$ cat config.mk
export PLATFORM = asap7
export DESIGN_NAME = codeword_packer
export DESIGN_NICKNAME = d
export VERILOG_FILES = /design/src/rtl/codeword_packer_pkg.sv /design/src/rtl/codeword_packer_bit_inserter.sv /design/src/rtl/codeword_packer.sv
export SDC_FILE = /design/constraint.sdc
export NUM_CORES = 1
export LEC_CHECK = 0
export CAP_MARGIN = 10
export CORE_MARGIN = 1
export CORE_UTILIZATION = 43
export CORNER = BC
export DETAILED_ROUTE_END_ITERATION = 12
export DONT_BUFFER_PORTS = 1
export PLACE_DENSITY = 0.59
export SYNTH_ARGS = -nofsm -noshare
export SYNTH_HDL_FRONTEND = slang
export SYNTH_SLANG_ARGS = --single-unit
$ cat constraint.sdc
# times in ps, capacitances in fF
create_clock -name clk -period 390 [get_ports clk]
set_input_delay 39 -clock clk [delete_from_list [all_inputs] [get_ports clk]]
set_output_delay 39 -clock clk [all_outputs]
set_load 1 [all_outputs]
$ cat src/rtl/codeword_packer_pkg.sv
// Shared constants and FSM encoding for the codeword packer.
// The optional per-frame bit statistics are enabled with PACK_STATS_EN.
package codeword_packer_pkg;

    localparam int CODEWORD_MAX_LEN = 16;
    localparam int CODEWORD_LEN_W   = 5;
    localparam int PACK_OUT_W       = 32;

    typedef enum logic [1:0] {
        ACCUM      = 2'd0,
        EMIT       = 2'd1,
        FLUSH_EMIT = 2'd2
    } pack_state_t;

    function automatic logic [15:0] sat_add16(input logic [15:0] a, input logic [15:0] b);
        logic [16:0] sum;
        sum = {1'b0, a} + {1'b0, b};
        return sum[16] ? 16'hFFFF : sum[15:0];
    endfunction

endpackage

$ cat src/rtl/codeword_packer_bit_inserter.sv
// Combinational barrel shift: places the low `length` bits of a codeword
// directly below the `fill` bits already held in the accumulator.
module codeword_packer_bit_inserter #(
    parameter int CW_W   = 16,
    parameter int LEN_W  = 5,
    parameter int ACC_W  = 48,
    parameter int FILL_W = 6
) (
    input  logic [CW_W-1:0]   codeword,
    input  logic [LEN_W-1:0]  length,
    input  logic [FILL_W-1:0] fill,
    output logic [ACC_W-1:0]  bits,
    output logic [LEN_W-1:0]  len_eff
);

    localparam logic [LEN_W-1:0]  MAX_LEN = LEN_W'(CW_W);
    localparam logic [FILL_W-1:0] TOP     = FILL_W'(ACC_W);

    logic [CW_W:0]     one_hot;
    logic [CW_W-1:0]   mask;
    logic [CW_W-1:0]   masked;
    logic [FILL_W-1:0] shamt;

    always_comb begin
        len_eff = (length > MAX_LEN) ? MAX_LEN : length;
        one_hot = (CW_W+1)'(1) << len_eff;
        mask    = CW_W'(one_hot - (CW_W+1)'(1));
        masked  = codeword & mask;
        // Left-justify: the first new bit lands at ACC_W-1-fill.
        shamt   = TOP - fill - FILL_W'(len_eff);
        bits    = ACC_W'(masked) << shamt;
    end

endmodule

$ cat src/rtl/codeword_packer.sv
// Packs variable-length codewords MSB-first into OUT_W-bit words; flush
// closes a frame with a zero-padded last word. Optional stats: PACK_STATS_EN.
module codeword_packer
    import codeword_packer_pkg::*;
#(
    parameter  int CW_W   = CODEWORD_MAX_LEN,
    parameter  int LEN_W  = CODEWORD_LEN_W,
    parameter  int OUT_W  = PACK_OUT_W,
    localparam int ACC_W  = OUT_W + CW_W,
    localparam int FILL_W = $clog2(ACC_W + 1)
) (
    input  logic              clk,
    input  logic              RST,
    input  logic              in_valid,
    output logic              in_ready,
    input  logic [CW_W-1:0]   codeword,
    input  logic [LEN_W-1:0]  length,
    input  logic              flush,
    output logic              out_valid,
    input  logic              out_ready,
    output logic [OUT_W-1:0]  out_data,
    output logic              out_last,
    output logic [FILL_W-1:0] out_bits,
    output pack_state_t       fsm_state
`ifdef PACK_STATS_EN
    ,
    output logic [15:0]       frame_bits
`endif
);

    // Handshakes: a transfer happens on a rising clk edge where valid and
    // ready are both high; out_valid and its payload hold until accepted.

    localparam logic [FILL_W-1:0] OUT_W_F = FILL_W'(OUT_W);

    pack_state_t       state, nxt_state;
    logic [ACC_W-1:0]  acc, nxt_acc, ins_bits;
    logic [FILL_W-1:0] fill, nxt_fill, fill_ins;
    logic              flush_pend, nxt_pend;
    logic [LEN_W-1:0]  len_eff;
    logic              accept;

    logic              nxt_in_ready;
    logic              nxt_out_valid;
    logic [OUT_W-1:0]  nxt_out_data;
    logic              nxt_out_last;
    logic [FILL_W-1:0] nxt_out_bits;

    codeword_packer_bit_inserter #(
        .CW_W   (CW_W),
        .LEN_W  (LEN_W),
        .ACC_W  (ACC_W),
        .FILL_W (FILL_W)
    ) u_inserter (
        .codeword (codeword),
        .length   (length),
        .fill     (fill),
        .bits     (ins_bits),
        .len_eff  (len_eff)
    );

    assign accept    = in_valid & in_ready;
    assign fill_ins  = fill + FILL_W'(len_eff);
    assign fsm_state = state;

    always_comb begin
        nxt_state = state;
        nxt_acc   = acc;
        nxt_fill  = fill;
        nxt_pend  = flush_pend;

        case (state)
            ACCUM: begin
                if (accept) begin
                    nxt_acc  = acc | ins_bits;
                    nxt_fill = fill_ins;
                end
                if (flush) begin
                    nxt_pend = 1'b1;
                end
                // A completed word always goes out before a pending flush.
                if (accept && (fill_ins >= OUT_W_F)) begin
                    nxt_state = EMIT;
                end else if (nxt_pend) begin
                    nxt_state = FLUSH_EMIT;
                end
            end
            EMIT: begin
                if (flush) begin
                    nxt_pend = 1'b1;
                end
                if (out_ready) begin
                    nxt_acc   = acc << OUT_W;
                    nxt_fill  = fill - OUT_W_F;
                    nxt_state = nxt_pend ? FLUSH_EMIT : ACCUM;
                end
            end
            FLUSH_EMIT: begin
                // The flush being serviced occupies the single pending slot.
                if (out_ready) begin
                    nxt_acc   = '0;
                    nxt_fill  = '0;
                    nxt_pend  = 1'b0;
                    nxt_state = ACCUM;
                end
            end
            default: begin
                nxt_acc   = '0;
                nxt_fill  = '0;
                nxt_pend  = 1'b0;
                nxt_state = ACCUM;
            end
        endcase

        nxt_in_ready  = (nxt_state == ACCUM) && (nxt_fill < OUT_W_F) && !nxt_pend;
        nxt_out_valid = (nxt_state != ACCUM);
        nxt_out_last  = (nxt_state == FLUSH_EMIT);
        nxt_out_data  = nxt_out_valid ? nxt_acc[ACC_W-1 -: OUT_W] : '0;
        case (nxt_state)
            EMIT:       nxt_out_bits = OUT_W_F;
            FLUSH_EMIT: nxt_out_bits = nxt_fill;
            default:    nxt_out_bits = '0;
        endcase
    end

    always_ff @(posedge clk or negedge RST) begin
        if (!RST) begin
            state      <= ACCUM;
            acc        <= '0;
            fill       <= '0;
            flush_pend <= 1'b0;
            in_ready   <= 1'b0;
            out_valid  <= 1'b0;
            out_data   <= '0;
            out_last   <= 1'b0;
            out_bits   <= '0;
        end else begin
            state      <= nxt_state;
            acc        <= nxt_acc;
            fill       <= nxt_fill;
            flush_pend <= nxt_pend;
            in_ready   <= nxt_in_ready;
            out_valid  <= nxt_out_valid;
            out_data   <= nxt_out_data;
            out_last   <= nxt_out_last;
            out_bits   <= nxt_out_bits;
        end
    end

`ifdef PACK_STATS_EN
    logic [15:0] bit_cnt;
    logic [15:0] cnt_inc;

    assign cnt_inc = accept ? sat_add16(bit_cnt, 16'(len_eff)) : bit_cnt;

    always_ff @(posedge clk or negedge RST) begin
        if (!RST) begin
            bit_cnt    <= '0;
            frame_bits <= '0;
        end else if ((state == FLUSH_EMIT) && out_ready) begin
            frame_bits <= cnt_inc;
            bit_cnt    <= '0;
        end else begin
            bit_cnt    <= cnt_inc;
        end
    end
`endif

endmodule
==> out/metrics.sh, run 1 <==
VIA_PER_INST=7.518
SHARE_OF_POST_ROUTE_CELLS_WITH_DRIVE_STRENGTH_ABOVE_1=0.3012
CRIT-REG2REG-LAUNCH='fill[0]'
DETAIL_ROUTE.ITER0.VIOLATIONS=162
FIN_NETS=783
NETSWITCHINGPOWER_W=0.0008343
SETUP.WORST_PATH.START='fill[0]'
CP-ENDPOINT='out_data[7]'
CRITPATHREQUIREDTIME_PS=438
DETAILEDROUTE.FIRSTPASSITERATIONCOUNT=4
WORST_MARGIN_SLEW_PS=163.2
POWER.STATIC_LEAKAGE_nW=49.04
CRIT_ARRIVAL_PS=421
END_KIND='register'
CLOCK_TREE_FROM_TRITONCTS='built'
DETAILROUTE.VIA_COUNT=6503
MAX_SLEW_MARGIN=0.4899
FLOORPLAN.INITIALDENSITY=0.4355
PLACED_CELL_AREA_UM2=98.01
POST_DRT_WL_PER_CELL_UM=2.373
INTERNAL-POWER_W=0.0008841
CHIPWIDTH_UM=16.73
DRT-M2-WL_UM=797
MOSTFREQUENTLAYOUTCELLS='DFFASRHQNx1 (97), TIEHIx1 (97), INVx1 (88)'
SYNTH.YOSYS.SEQ_AREA_SHARE=0.3942
WORST_SETUP_HOLD_PATH_CLK_SLEW_PS=23
SYNTHESIS.AREA_PER_INSTANCE_UM2=0.1398
SYNTH_AREA_UM2=93.27
DESIGN.DIE.AREA_UM2=279.8
GLOBAL_ROUTE_WIRE_LENGTH_BEFORE_REPAIR_UM=3209
ASYNCSETRESETFLOPFRACSYNTH=1.000
FINAL.FILL_COUNT=1126
FMAX_MHz=2684
CRITICAL_PATH.MAX_FANOUT=11
M3_WIRELENGTH_UM=1020
IOS=69
YS_DOMINANT_REG_CELL='DFFASRHQNx1'
YOSYS_WARNINGS=1
SYNTH.FF_LATCH_COUNT=97
PERIOD_SHARE=0.9552
DETAILED_PLACE_HPWL_UM=1550
POST_SYNTH_NUM_CELL_TYPES=49
SEQUENTIALPOWERSHARE=0.247
MIN-DELAY-PATH-CLASS='in -> reg'
CLOCK_TREE.HTREE_LEVEL_COUNT=3
FINAL_MAX_SLEW_VIOL_COUNT=0
CTS_MADE_BUFFERS=9
SYNTH_FA_HA_AREA_FRAC=0.01657
GR-TOTAL-OVERFLOW=0
ROUTED.TOP_LAYER='M5'
YOSYS.AREA_SHARE.XOR_XNOR=0.02235
CLOCK_SHARE_OF_POWER=0.122
ROWS=54
CLK_LATENCY_PS=52
POSTROUTEANTENNANETS=0
WORST_R2R_ENDPOINT='out_data[7]'
FINALWORSTPATHREQUIREDPERIOD_PS=372.5
TOTALPOWERFINAL_W=0.001718
DESIGN.CORE.AREA_UM2=214.2
TIMING.REG2REG.SETUP_SLACK_PS=17
MAX_CAP_VIOLATIONS=0
IR_DROP_mV=6.113
NUMBER_OF_CLOCK_SINKS=97
DRT_DRC_VIOLATIONS_LEFT=0
SETUP-TNS-FINAL_PS=0
TOTALWIRELENGTH_UM=2053
SKEW_FINAL_PS=4.262
RR_WORST_DEPTH=14
COMB_POWER_SHARE=0.631
REPORT.FINAL.SETUP_VIOL=0
WORST_HOLD_MARGIN_PS=2.042
GLOBAL_ROUTE.USAGE.TOTAL=0.08953
CRITICAL_PATH_CLASS='reg -> reg'
RSZ_0062_RAISED_AFTER_GLOBAL_ROUTING='no'
YOSYS.AREA_SHARE.SIMPLE=0.2170
POWER_SWITCHING_SHARE=0.4855
CTSLONGESTPATHBUFFERS=2
GRT_START_MAX_NET_PINS=98
IO_BUFFER_COUNT=0
N_ANTENNA_CELL=0
FIRST_GLOBAL_VIAS=5914
AREAGROWTHSYNTHTOFINISH_PCT=7.395
FINALHOLDVIOLCOUNT=0
FLOORPLAN.DIE.HEIGHT_UM=16.73
FINAL_DESIGN_AREA_NO_FILL_UM2=100.2
WL_M4_UM=187
GLOBALPLACE.CONGESTION=0.5723
SYNTH_CELLS=667
DOMINANT_COMBINATIONAL_CELL_FAMILY_BY_AREA_AFTER_SYNTHESIS='compound AO/OA/AOI/OAI gates'
CLOCK_TREE.ROOT_CELL='BUFx4'
OUTCOME='complete, no violations'
POST_SYNTHESIS_COMPOUND_GATE_AREA_FRACTION=0.2617
WORST_SETUP_PATH_START_KIND='register'
POWER_PER_CELL_AREA_nW_PER_UM2=17160
[through the flow]
step | utilization | setup slack (ps) | std cells
after detailed placement | 0.4577 | 23.93 | 845
after CTS | 0.4677 | 17.75 | 865
after global placement | 0.4577 | 24.04 | 845
after global routing | 0.4677 | 4.943 | 865
after floorplan | - | 11.04 | 763
final | 0.4677 | 17.48 | 865
[routing by layer]
layer	GRT usage	vias up
M7	0	-
M6	0	0
M5	0.02054	0
M4	0.02569	50
M3	0.1800	402
M2	0.2107	3700
M1	-	2351
[power by group through the flow]
stage          logic (W)  registers (W)  clock network (W)
3_5_place_dp     0.00107       0.000434                  0
6_report         0.00108       0.000424           0.000210
5_1_grt          0.00113       0.000429           0.000224
3_3_place_gp     0.00106       0.000432                  0
4_1_cts          0.00108       0.000425           0.000215
2_1_floorplan   0.000985       0.000424                  0
[critical path, stage by stage, from the launching register on]
cell and delay, ps:
DFFASRHQNx1 60, INVx3 13, AO21x2 31, NOR2x1 14
FAx1 19, FAx1 20, INVx1 12, FAx1 19
XNOR2x2 26, XNOR2x2 34, AND3x1 18, AND2x2 22
OA211x2 31, AO221x2 28, AND2x2 17
[how the worst min path moves through the flow]
stage / startpoint / to / slack, ps / depth (start not counted)
global placement: RST / out_data[8] / 30 / 0
CTS: in_valid / fill[5] / 0.01 / 2
floorplan: RST / acc[0] / 22 / 0
detailed placement: RST / acc[38] / 30 / 0
global route: in_valid / fill[5] / 0.01 / 2
finish: in_valid / fill[5] / 2 / 2
[timing repair]
action                                 CTS  global route
hold buffers                             4             0
endpoints found under the hold margin   98             0
setup buffers                            0             0
[registers in the layout (all words and copies together) (netlist names)]
name / flops
acc: 48
out_data: 32
fill: 6
out_bits: 6
flush_pend: 1
fsm_state: 1
in_ready: 1
out_last: 1
out_valid: 1
[kinds of logic (layout without fill, tap and decap cells)]
group / Yosys count / in the layout
xor gates and xnor gates: 13 / 13
adders and majority gates: 9 / 9
DFF: 97 / 97
and+or+nand+nor: 225 / 225
other: 1 / 97
AOI/OAI and AO/OA: 189 / 189
buffers and inverters: 133 / 127
[area by class of cell]
cell class / count / area, µm² / area share
clock buffers: 9 / 0.9185 / 0.009170
clock inverters: 7 / 0.8456 / 0.008442
inverters: 90 / 4.024 / 0.04017
multi-input cells: 436 / 48.27 / 0.4819
flip-flops and latches: 97 / 36.77 / 0.3671
well taps: 108 / 3.149 / 0.03144
tie cells: 97 / 4.243 / 0.04236
repair buffers: 21 / 1.939 / 0.01936
[Yosys cell counts (4+ instances only)]
cell type | count | area share
AND2x2 | 82 | 0.077
AND2x4 | 4 | 0.0063
AND3x1 | 32 | 0.030
AND4x1 | 4 | 0.0044
AO21x1 | 33 | 0.031
AO21x2 | 5 | 0.0055
AO221x1 | 13 | 0.020
AO221x2 | 5 | 0.0086
AO222x2 | 5 | 0.0094
AO22x1 | 9 | 0.013
AO31x2 | 6 | 0.015
AO32x1 | 9 | 0.011
AOI21x1 | 15 | 0.019
AOI221x1 | 5 | 0.011
AOI22x1 | 5 | 0.0078
BUFx2 | 25 | 0.020
BUFx6f | 8 | 0.013
DFFASRHQNx1 | 97 | 0.39
FAx1 | 5 | 0.011
INVx1 | 88 | 0.041
MAJx2 | 4 | 0.0056
NAND2x1 | 43 | 0.040
NOR2x1 | 21 | 0.020
OA211x2 | 17 | 0.021
OA21x2 | 21 | 0.023
OA31x2 | 6 | 0.014
OAI21x1 | 11 | 0.014
OAI22x1 | 16 | 0.025
OR2x2 | 10 | 0.0094
OR3x1 | 19 | 0.018
OR3x2 | 4 | 0.0044
OR4x1 | 4 | 0.0044
XNOR2x2 | 9 | 0.015
XOR2x2 | 4 | 0.0069
Note: power is estimated with default switching activity, not from simulation.
==> inputs of run 2 (changes only) <==
--- a/config.mk
+++ b/config.mk
@@ -11,7 +11,7 @@
 export CORNER = BC
 export DETAILED_ROUTE_END_ITERATION = 12
 export DONT_BUFFER_PORTS = 1
-export PLACE_DENSITY = 0.59
+export PLACE_DENSITY = 0.57
 export SYNTH_ARGS = -nofsm -noshare
 export SYNTH_HDL_FRONTEND = slang
 export SYNTH_SLANG_ARGS = --single-unit
==> constraint.sdc (replaced) <==
# times in ps, capacitances in fF
create_clock -name clk -period 450 [get_ports clk]
set_input_delay 45 -clock clk [delete_from_list [all_inputs] [get_ports clk]]
set_output_delay 45 -clock clk [all_outputs]
set_load 1 [all_outputs]
==> out/metrics.sh, run 2 (synthesized netlist as in run 1, its figures left out) <==
OUTCOME='complete, no violations'
CRITICAL_PATH.CELL_CHAIN='INVx3 > AO21x2 > NOR2x1 > FAx1 > FAx1 > INVx1 > FAx1 > XNOR2x2 > XNOR2x2 > AND3x1 > AND2x2 > OA211x2 > AO221x2 > AND2x2'
CRITICAL_PATH_CLASS='reg -> reg'
CRITPATHREQUIREDTIME_PS=497
MOSTFREQUENTLAYOUTCELLS='DFFASRHQNx1 (97), TIEHIx1 (97), INVx1 (88)'
IOS=69
POWER_PER_CELL_AREA_nW_PER_UM2=14930
FIN_NETS=775
DETAILEDROUTE.FIRSTPASSITERATIONCOUNT=4
TIMING.REG2REG.SETUP_SLACK_PS=59
LAYOUTNONFILLERINSTCOUNT=855
PERIOD_SHARE=0.8685
POST_DRT_WL_PER_CELL_UM=2.425
NUMBER_OF_CLOCK_SINKS=97
WORST_MARGIN_SLEW_PS=149.1
IR_DROP_mV=4.025
CRITICAL_PATH.MAX_FANOUT=11
MAX_SLEW_MARGIN=0.5342
CRIT_ARRIVAL_PS=437
FLOORPLAN.DIE.HEIGHT_UM=16.73
FMAX_MHz=2559
GLOBAL_ROUTE_WIRE_LENGTH_BEFORE_REPAIR_UM=3211
ROWS=54
RSZ_0062_RAISED_AFTER_GLOBAL_ROUTING='no'
FIRST_GLOBAL_VIAS=5862
REPORT.FINAL.SETUP_VIOL=0
CLOCK_TREE.HTREE_LEVEL_COUNT=3
GLOBAL_ROUTE.USAGE.TOTAL=0.09070
CLOCK_TREE_FROM_TRITONCTS='built'
CRITPATHMOSTFREQUENTCELL='FAx1'
CTS_MADE_BUFFERS=9
WORST_SETUP_HOLD_PATH_CLK_SLEW_PS=24
CTSLONGESTPATHBUFFERS=2
MIN-DELAY-PATH-CLASS='in -> reg'
FINAL_MAX_SLEW_VIOL_COUNT=0
LARGEST_REGISTER_FFS=48
DETAILED_PLACE_HPWL_UM=1559
MIN-DELAY-START='flush'
DPL.CELL_COUNT=838
SETUP-TNS-FINAL_PS=0
RR_WORST_DEPTH=14
POWER.STATIC_LEAKAGE_nW=48.28
UTILIZATION=0.4632
WORST_HOLD_PATH.ENDPOINT='flush_pend'
FINALWORSTPATHREQUIREDPERIOD_PS=390.8
SKEW_FINAL_PS=4.934
WORST_R2R_ENDPOINT='out_data[7]'
MAX_CAP_VIOLATIONS=0
DRT_DRC_VIOLATIONS_LEFT=0
GR-TOTAL-OVERFLOW=0
POSTROUTEANTENNANETS=0
REGISTERS.TOP_BY_FF_COUNT='acc'
DESIGN.CORE.AREA_UM2=214.2
CRITICAL_PATH.SLOWEST_CELL='DFFASRHQNx1'
CHIPWIDTH_UM=16.73
DESIGN.DIE.AREA_UM2=279.8
IO_BUFFER_COUNT=0
CLOCK_TREE.ROOT_CELL='BUFx4'
POST_CTS.REPAIR.SETUP_BUFFERS=0
END_KIND='register'
REG_TOP3='acc (48), out_data (32)'
DETAILROUTE.VIA_COUNT=6421
GRT_START_MAX_NET_PINS=98
FINALHOLDVIOLCOUNT=0
VIA_PER_INST=7.510
FLOORPLAN.INITIALDENSITY=0.4355
CRIT-REG2REG-LAUNCH='fill[0]'
TIMING.CRITICAL_PATH.SLOWEST_CELL_DELAY_PS=60
CLK_LATENCY_PS=51
TOTALWIRELENGTH_UM=2073
DETAIL_ROUTE.ITER0.VIOLATIONS=239
WORST_SETUP_PATH_START_KIND='register'
N_ANTENNA_CELL=0
AREAGROWTHSYNTHTOFINISH_PCT=6.363
HOLD-PATH-CELL-COUNT=2
GLOBALPLACE.CONGESTION=0.5825
SHARE_OF_POST_ROUTE_CELLS_WITH_DRIVE_STRENGTH_ABOVE_1=0.2918
run 2: cell count changes in the layout (fill, tap and decap cells not counted), sizes merged:
cell and delta:
BUF -7, INV -2, CKINVDC -1
run 2: final cells by class:
type | count | area, µm²
clock buffer | 10 | 1.152
tap | 108 | 3.149
inverter | 90 | 4.024
clock inverter | 4 | 0.3353
fill | 1095 | 114.9
timing repair buffer | 13 | 1.254
multi-input combinational | 436 | 48.27
tie | 97 | 4.243
sequential | 97 | 36.77
run 2: worst max path at each step:
stage / from / end / slack (ps) / cells past startpoint
finish: fill[0] / out_data[7] / 59 / 14
global route: fill[0] / out_data[7] / 46 / 14
CTS: fill[0] / out_data[7] / 60 / 14
detailed placement: fill[0] / out_data[7] / 64 / 14
global placement: fill[0] / out_data[7] / 69 / 14
floorplan: fill[1] / out_data[15] / 71 / 15
run 2: where the power goes:
| group | switching (W) | internal [W] |
|---|---|---|
| logic | 0.000555 | 0.000377 |
| registers | 0.0000453 | 0.000322 |
| clock network | 0.000113 | 0.0000687 |
| total | 0.000714 | 0.000767 |
run 2: routing by layer:
layer | vias up | routed length, µm | global-route usage
M1 | 2333 | - | -
M7 | - | 0 | 0
M2 | 3677 | 795 | 0.2135
M4 | 53 | 179 | 0.02345
M5 | 0 | 50 | 0.01996
M6 | 0 | 0 | 0
M3 | 358 | 1048 | 0.1851
run 2: worst max-delay path, delay by kind of cell, from the launching register on:
family / cells / cell delay, ps
buffers and inverters: 2 / 25
flip-flops: 1 / 60
AND/OR/NAND/NOR: 4 / 94
adder cells (fa/ha/maj): 3 / 58
XOR/XNOR: 2 / 59
AO/OA/AOI/OAI: 3 / 88
run 2: metrics by stage:
stage / total power (W) / hold slack, ps / cell area, µm² / setup WS [ps]
2_1_floorplan: 0.001221 / 28.10 / 97.47 / 71.04
3_3_place_gp: 0.001291 / 35.98 / 97.39 / 69.07
3_5_place_dp: 0.001297 / 35.95 / 97.39 / 63.62
4_1_cts: 0.001481 / 4.298 / 99.13 / 60.49
5_1_grt: 0.001536 / 2.149 / 99.20 / 46.37
6_report: 0.001481 / 5.579 / 99.20 / 59.19
run 2: what timing repair did:
action,4_1_cts,5_1_grt
setup endpoints to repair,0,0
hold buffers,2,1
hold endpoints to repair,98,2
==> inputs of run 3 (changes only) <==
--- a/config.mk
+++ b/config.mk
@@ -11,6 +11,7 @@
 export CORNER = BC
 export DETAILED_ROUTE_END_ITERATION = 12
 export DONT_BUFFER_PORTS = 1
+export GPL_TIMING_DRIVEN = 0
 export PLACE_DENSITY = 0.57
 export SYNTH_ARGS = -nofsm -noshare
 export SYNTH_HDL_FRONTEND = slang
==> out/metrics.sh, run 3 (synthesized netlist as in run 1, its figures left out) <==
GLOBALPLACE.CONGESTION=0.5974
TOTALWIRELENGTH_UM=2139
VIA_PER_INST=7.379
IO_BUFFER_COUNT=0
IOS=69
CRITICAL_PATH.CELL_CHAIN='BUFx2 > INVx1 > BUFx2 > XNOR2x2 > NOR2x1 > FAx1 > FAx1 > INVx1 > FAx1 > XNOR2x2 > XNOR2x2 > AND3x1 > AND2x2 > AO32x1 > AO221x1 > AND2x2'
CRITICAL_PATH.MAX_FANOUT=10
CRITICAL_PATH.TOP_DELAY_FAMILY='XOR/XNOR gates'
GR-TOTAL-OVERFLOW=0
CLOCK_SHARE_OF_POWER=0.119
AREAGROWTHSYNTHTOFINISH_PCT=10.15
FINAL.FILL_COUNT=1182
LARGEST_REGISTER_FFS=48
CTS_MADE_BUFFERS=9
NUMBER_OF_CLOCK_SINKS=97
CLOCK_TREE.HTREE_LEVEL_COUNT=3
POWER_PER_CELL_AREA_nW_PER_UM2=15060
NETSWITCHINGPOWER_W=0.0007343
SEQUENTIALPOWERSHARE=0.235
FMAX_MHz=2400
GLOBAL_ROUTE_WIRE_LENGTH_BEFORE_REPAIR_UM=3312
REGISTERS.TOP_BY_FF_COUNT='acc'
CRIT_ARRIVAL_PS=453
DETAILED_PLACE_HPWL_UM=1674
DETAILROUTE.VIA_COUNT=6582
FINALWORSTPATHREQUIREDPERIOD_PS=416.7
IR_DROP_mV=3.532
TIMING.CRITICAL_PATH.SLOWEST_CELL_DELAY_PS=41
FIN_NETS=810
FINALHOLDVIOLCOUNT=0
WORST_MARGIN_SLEW_PS=172.3
DESIGN.DIE.AREA_UM2=279.8
OUTCOME='complete, no violations'
PERIOD_SHARE=0.9260
FLOORPLAN.INITIALDENSITY=0.4355
SETUP-TNS-FINAL_PS=0
POWER_SWITCHING_SHARE=0.4747
COMB_POWER_SHARE=0.646
RSZ_0062_RAISED_AFTER_GLOBAL_ROUTING='no'
SHARE_OF_POST_ROUTE_CELLS_WITH_DRIVE_STRENGTH_ABOVE_1=0.3253
SKEW_FINAL_PS=5.675
MOSTFREQUENTLAYOUTCELLS='DFFASRHQNx1 (97), TIEHIx1 (97), INVx1 (88)'
CRITICAL_PATH.SLOWEST_CELL='DFFASRHQNx1'
DETAIL_ROUTE.ITER0.VIOLATIONS=169
ROWS=54
MIN-DELAY-PATH-CLASS='in -> reg'
CRITICAL_PATH_CLASS='reg -> reg'
WORST_SETUP_HOLD_PATH_CLK_SLEW_PS=23
FINAL_MAX_SLEW_VIOL_COUNT=0
CHIPWIDTH_UM=16.73
DETAILEDROUTE.FIRSTPASSITERATIONCOUNT=4
POST_DRT_WL_PER_CELL_UM=2.398
UTILIZATION=0.4797
POWER.STATIC_LEAKAGE_nW=51.63
MAX_SLEW_MARGIN=0.4615
WORST_SETUP_PATH_START_KIND='register'
DRT_DRC_VIOLATIONS_LEFT=0
DESIGN.CORE.AREA_UM2=214.2
WORSTPATHBUFFERINVERTERCOUNT=4
END_KIND='register'
GLOBAL_ROUTE.USAGE.TOTAL=0.09363
REG_TOP3='acc (48), out_data (32)'
CLK_LATENCY_PS=51
POSTROUTEANTENNANETS=0
FLOORPLAN.DIE.HEIGHT_UM=16.73
REPORT.FINAL.SETUP_VIOL=0
CLOCK_TREE.ROOT_CELL='BUFx4'
FIRST_GLOBAL_VIAS=5998
MAX_CAP_VIOLATIONS=0
CLOCK_TREE_FROM_TRITONCTS='built'
CRITPATHREQUIREDTIME_PS=487
GRT_START_MAX_NET_PINS=98
CTSLONGESTPATHBUFFERS=2
N_ANTENNA_CELL=0
INTERNAL-POWER_W=0.0008123
==> run 3: repair_timing <==
action | 4_1_cts | 5_1_grt
setup endpoints to repair | 0 | 1
hold buffers | 2 | 1
endpoints found under the hold margin | 98 | 2
setup buffers | 0 | 2
==> run 3: worst paths after layout <==
path	from	slack, ps	endpoint	cells after the start
worst min register to register	acc[9]	42	acc[9]	1
worst max register to register	fill[1]	33	out_data[0]	16
max in group asynchronous	RST	384	acc[5]	2
worst max-delay path	fill[1]	33	out_data[0]	16
worst min-delay path	flush	5	flush_pend	2
min in group asynchronous	RST	6	out_valid	2
==> run 3: worst register-to-register path: stages (launching register included) <==
cell	delay, ps
DFFASRHQNx1	41
BUFx2	23
INVx1	22
BUFx2	29
XNOR2x2	33
NOR2x1	11
FAx1	20
FAx1	21
INVx1	12
FAx1	19
XNOR2x2	31
XNOR2x2	29
AND3x1	29
AND2x2	29
AO32x1	20
AO221x1	18
AND2x2	16
==> run 3: area by class of cell <==
type	instances	area (µm²)	share of cell area
multi-input cells	436	48.27	0.4699
flip-flops and latches	97	36.77	0.3579
tie cells	97	4.243	0.04130
plain buffers	43	4.155	0.04045
inverters	90	4.024	0.03917
well taps	108	3.149	0.03066
clock buffers	11	1.166	0.01135
repair buffers	5	0.4957	0.004825
clock inverters	5	0.4520	0.004400
==> run 3: power by group through the flow <==
stage          registers [W]  clock network [W]  logic [W]
2_1_floorplan       0.000368                  0   0.000853
6_report            0.000364           0.000184   0.000999
5_1_grt             0.000367           0.000196    0.00104
3_5_place_dp        0.000372                  0   0.000980
4_1_cts             0.000364           0.000188   0.000987
3_3_place_gp        0.000371                  0   0.000973
==> run 3: layer usage <==
layer,global-route usage,part of all wire,routed length [µm]
M4,0.02304,0.089,191
M2,0.2184,0.38,810
M7,0,0,0
M6,0,0,0
M3,0.1938,0.51,1087
M5,0.02025,0.023,49
==> run 3: stage by stage <==
stage,std cells,instance area (µm²),hold WS [ps],worst slack [ps],total power [W]
detailed placement,871,100.6,35.96,17.10,0.001351
finish,892,102.7,5.486,33.29,0.001547
global placement,871,100.6,36.20,20.26,0.001344
global route,892,102.7,1.030,18.80,0.001602
floorplan,763,97.47,28.10,71.04,0.001221
CTS,889,102.5,2.973,12.06,0.001539
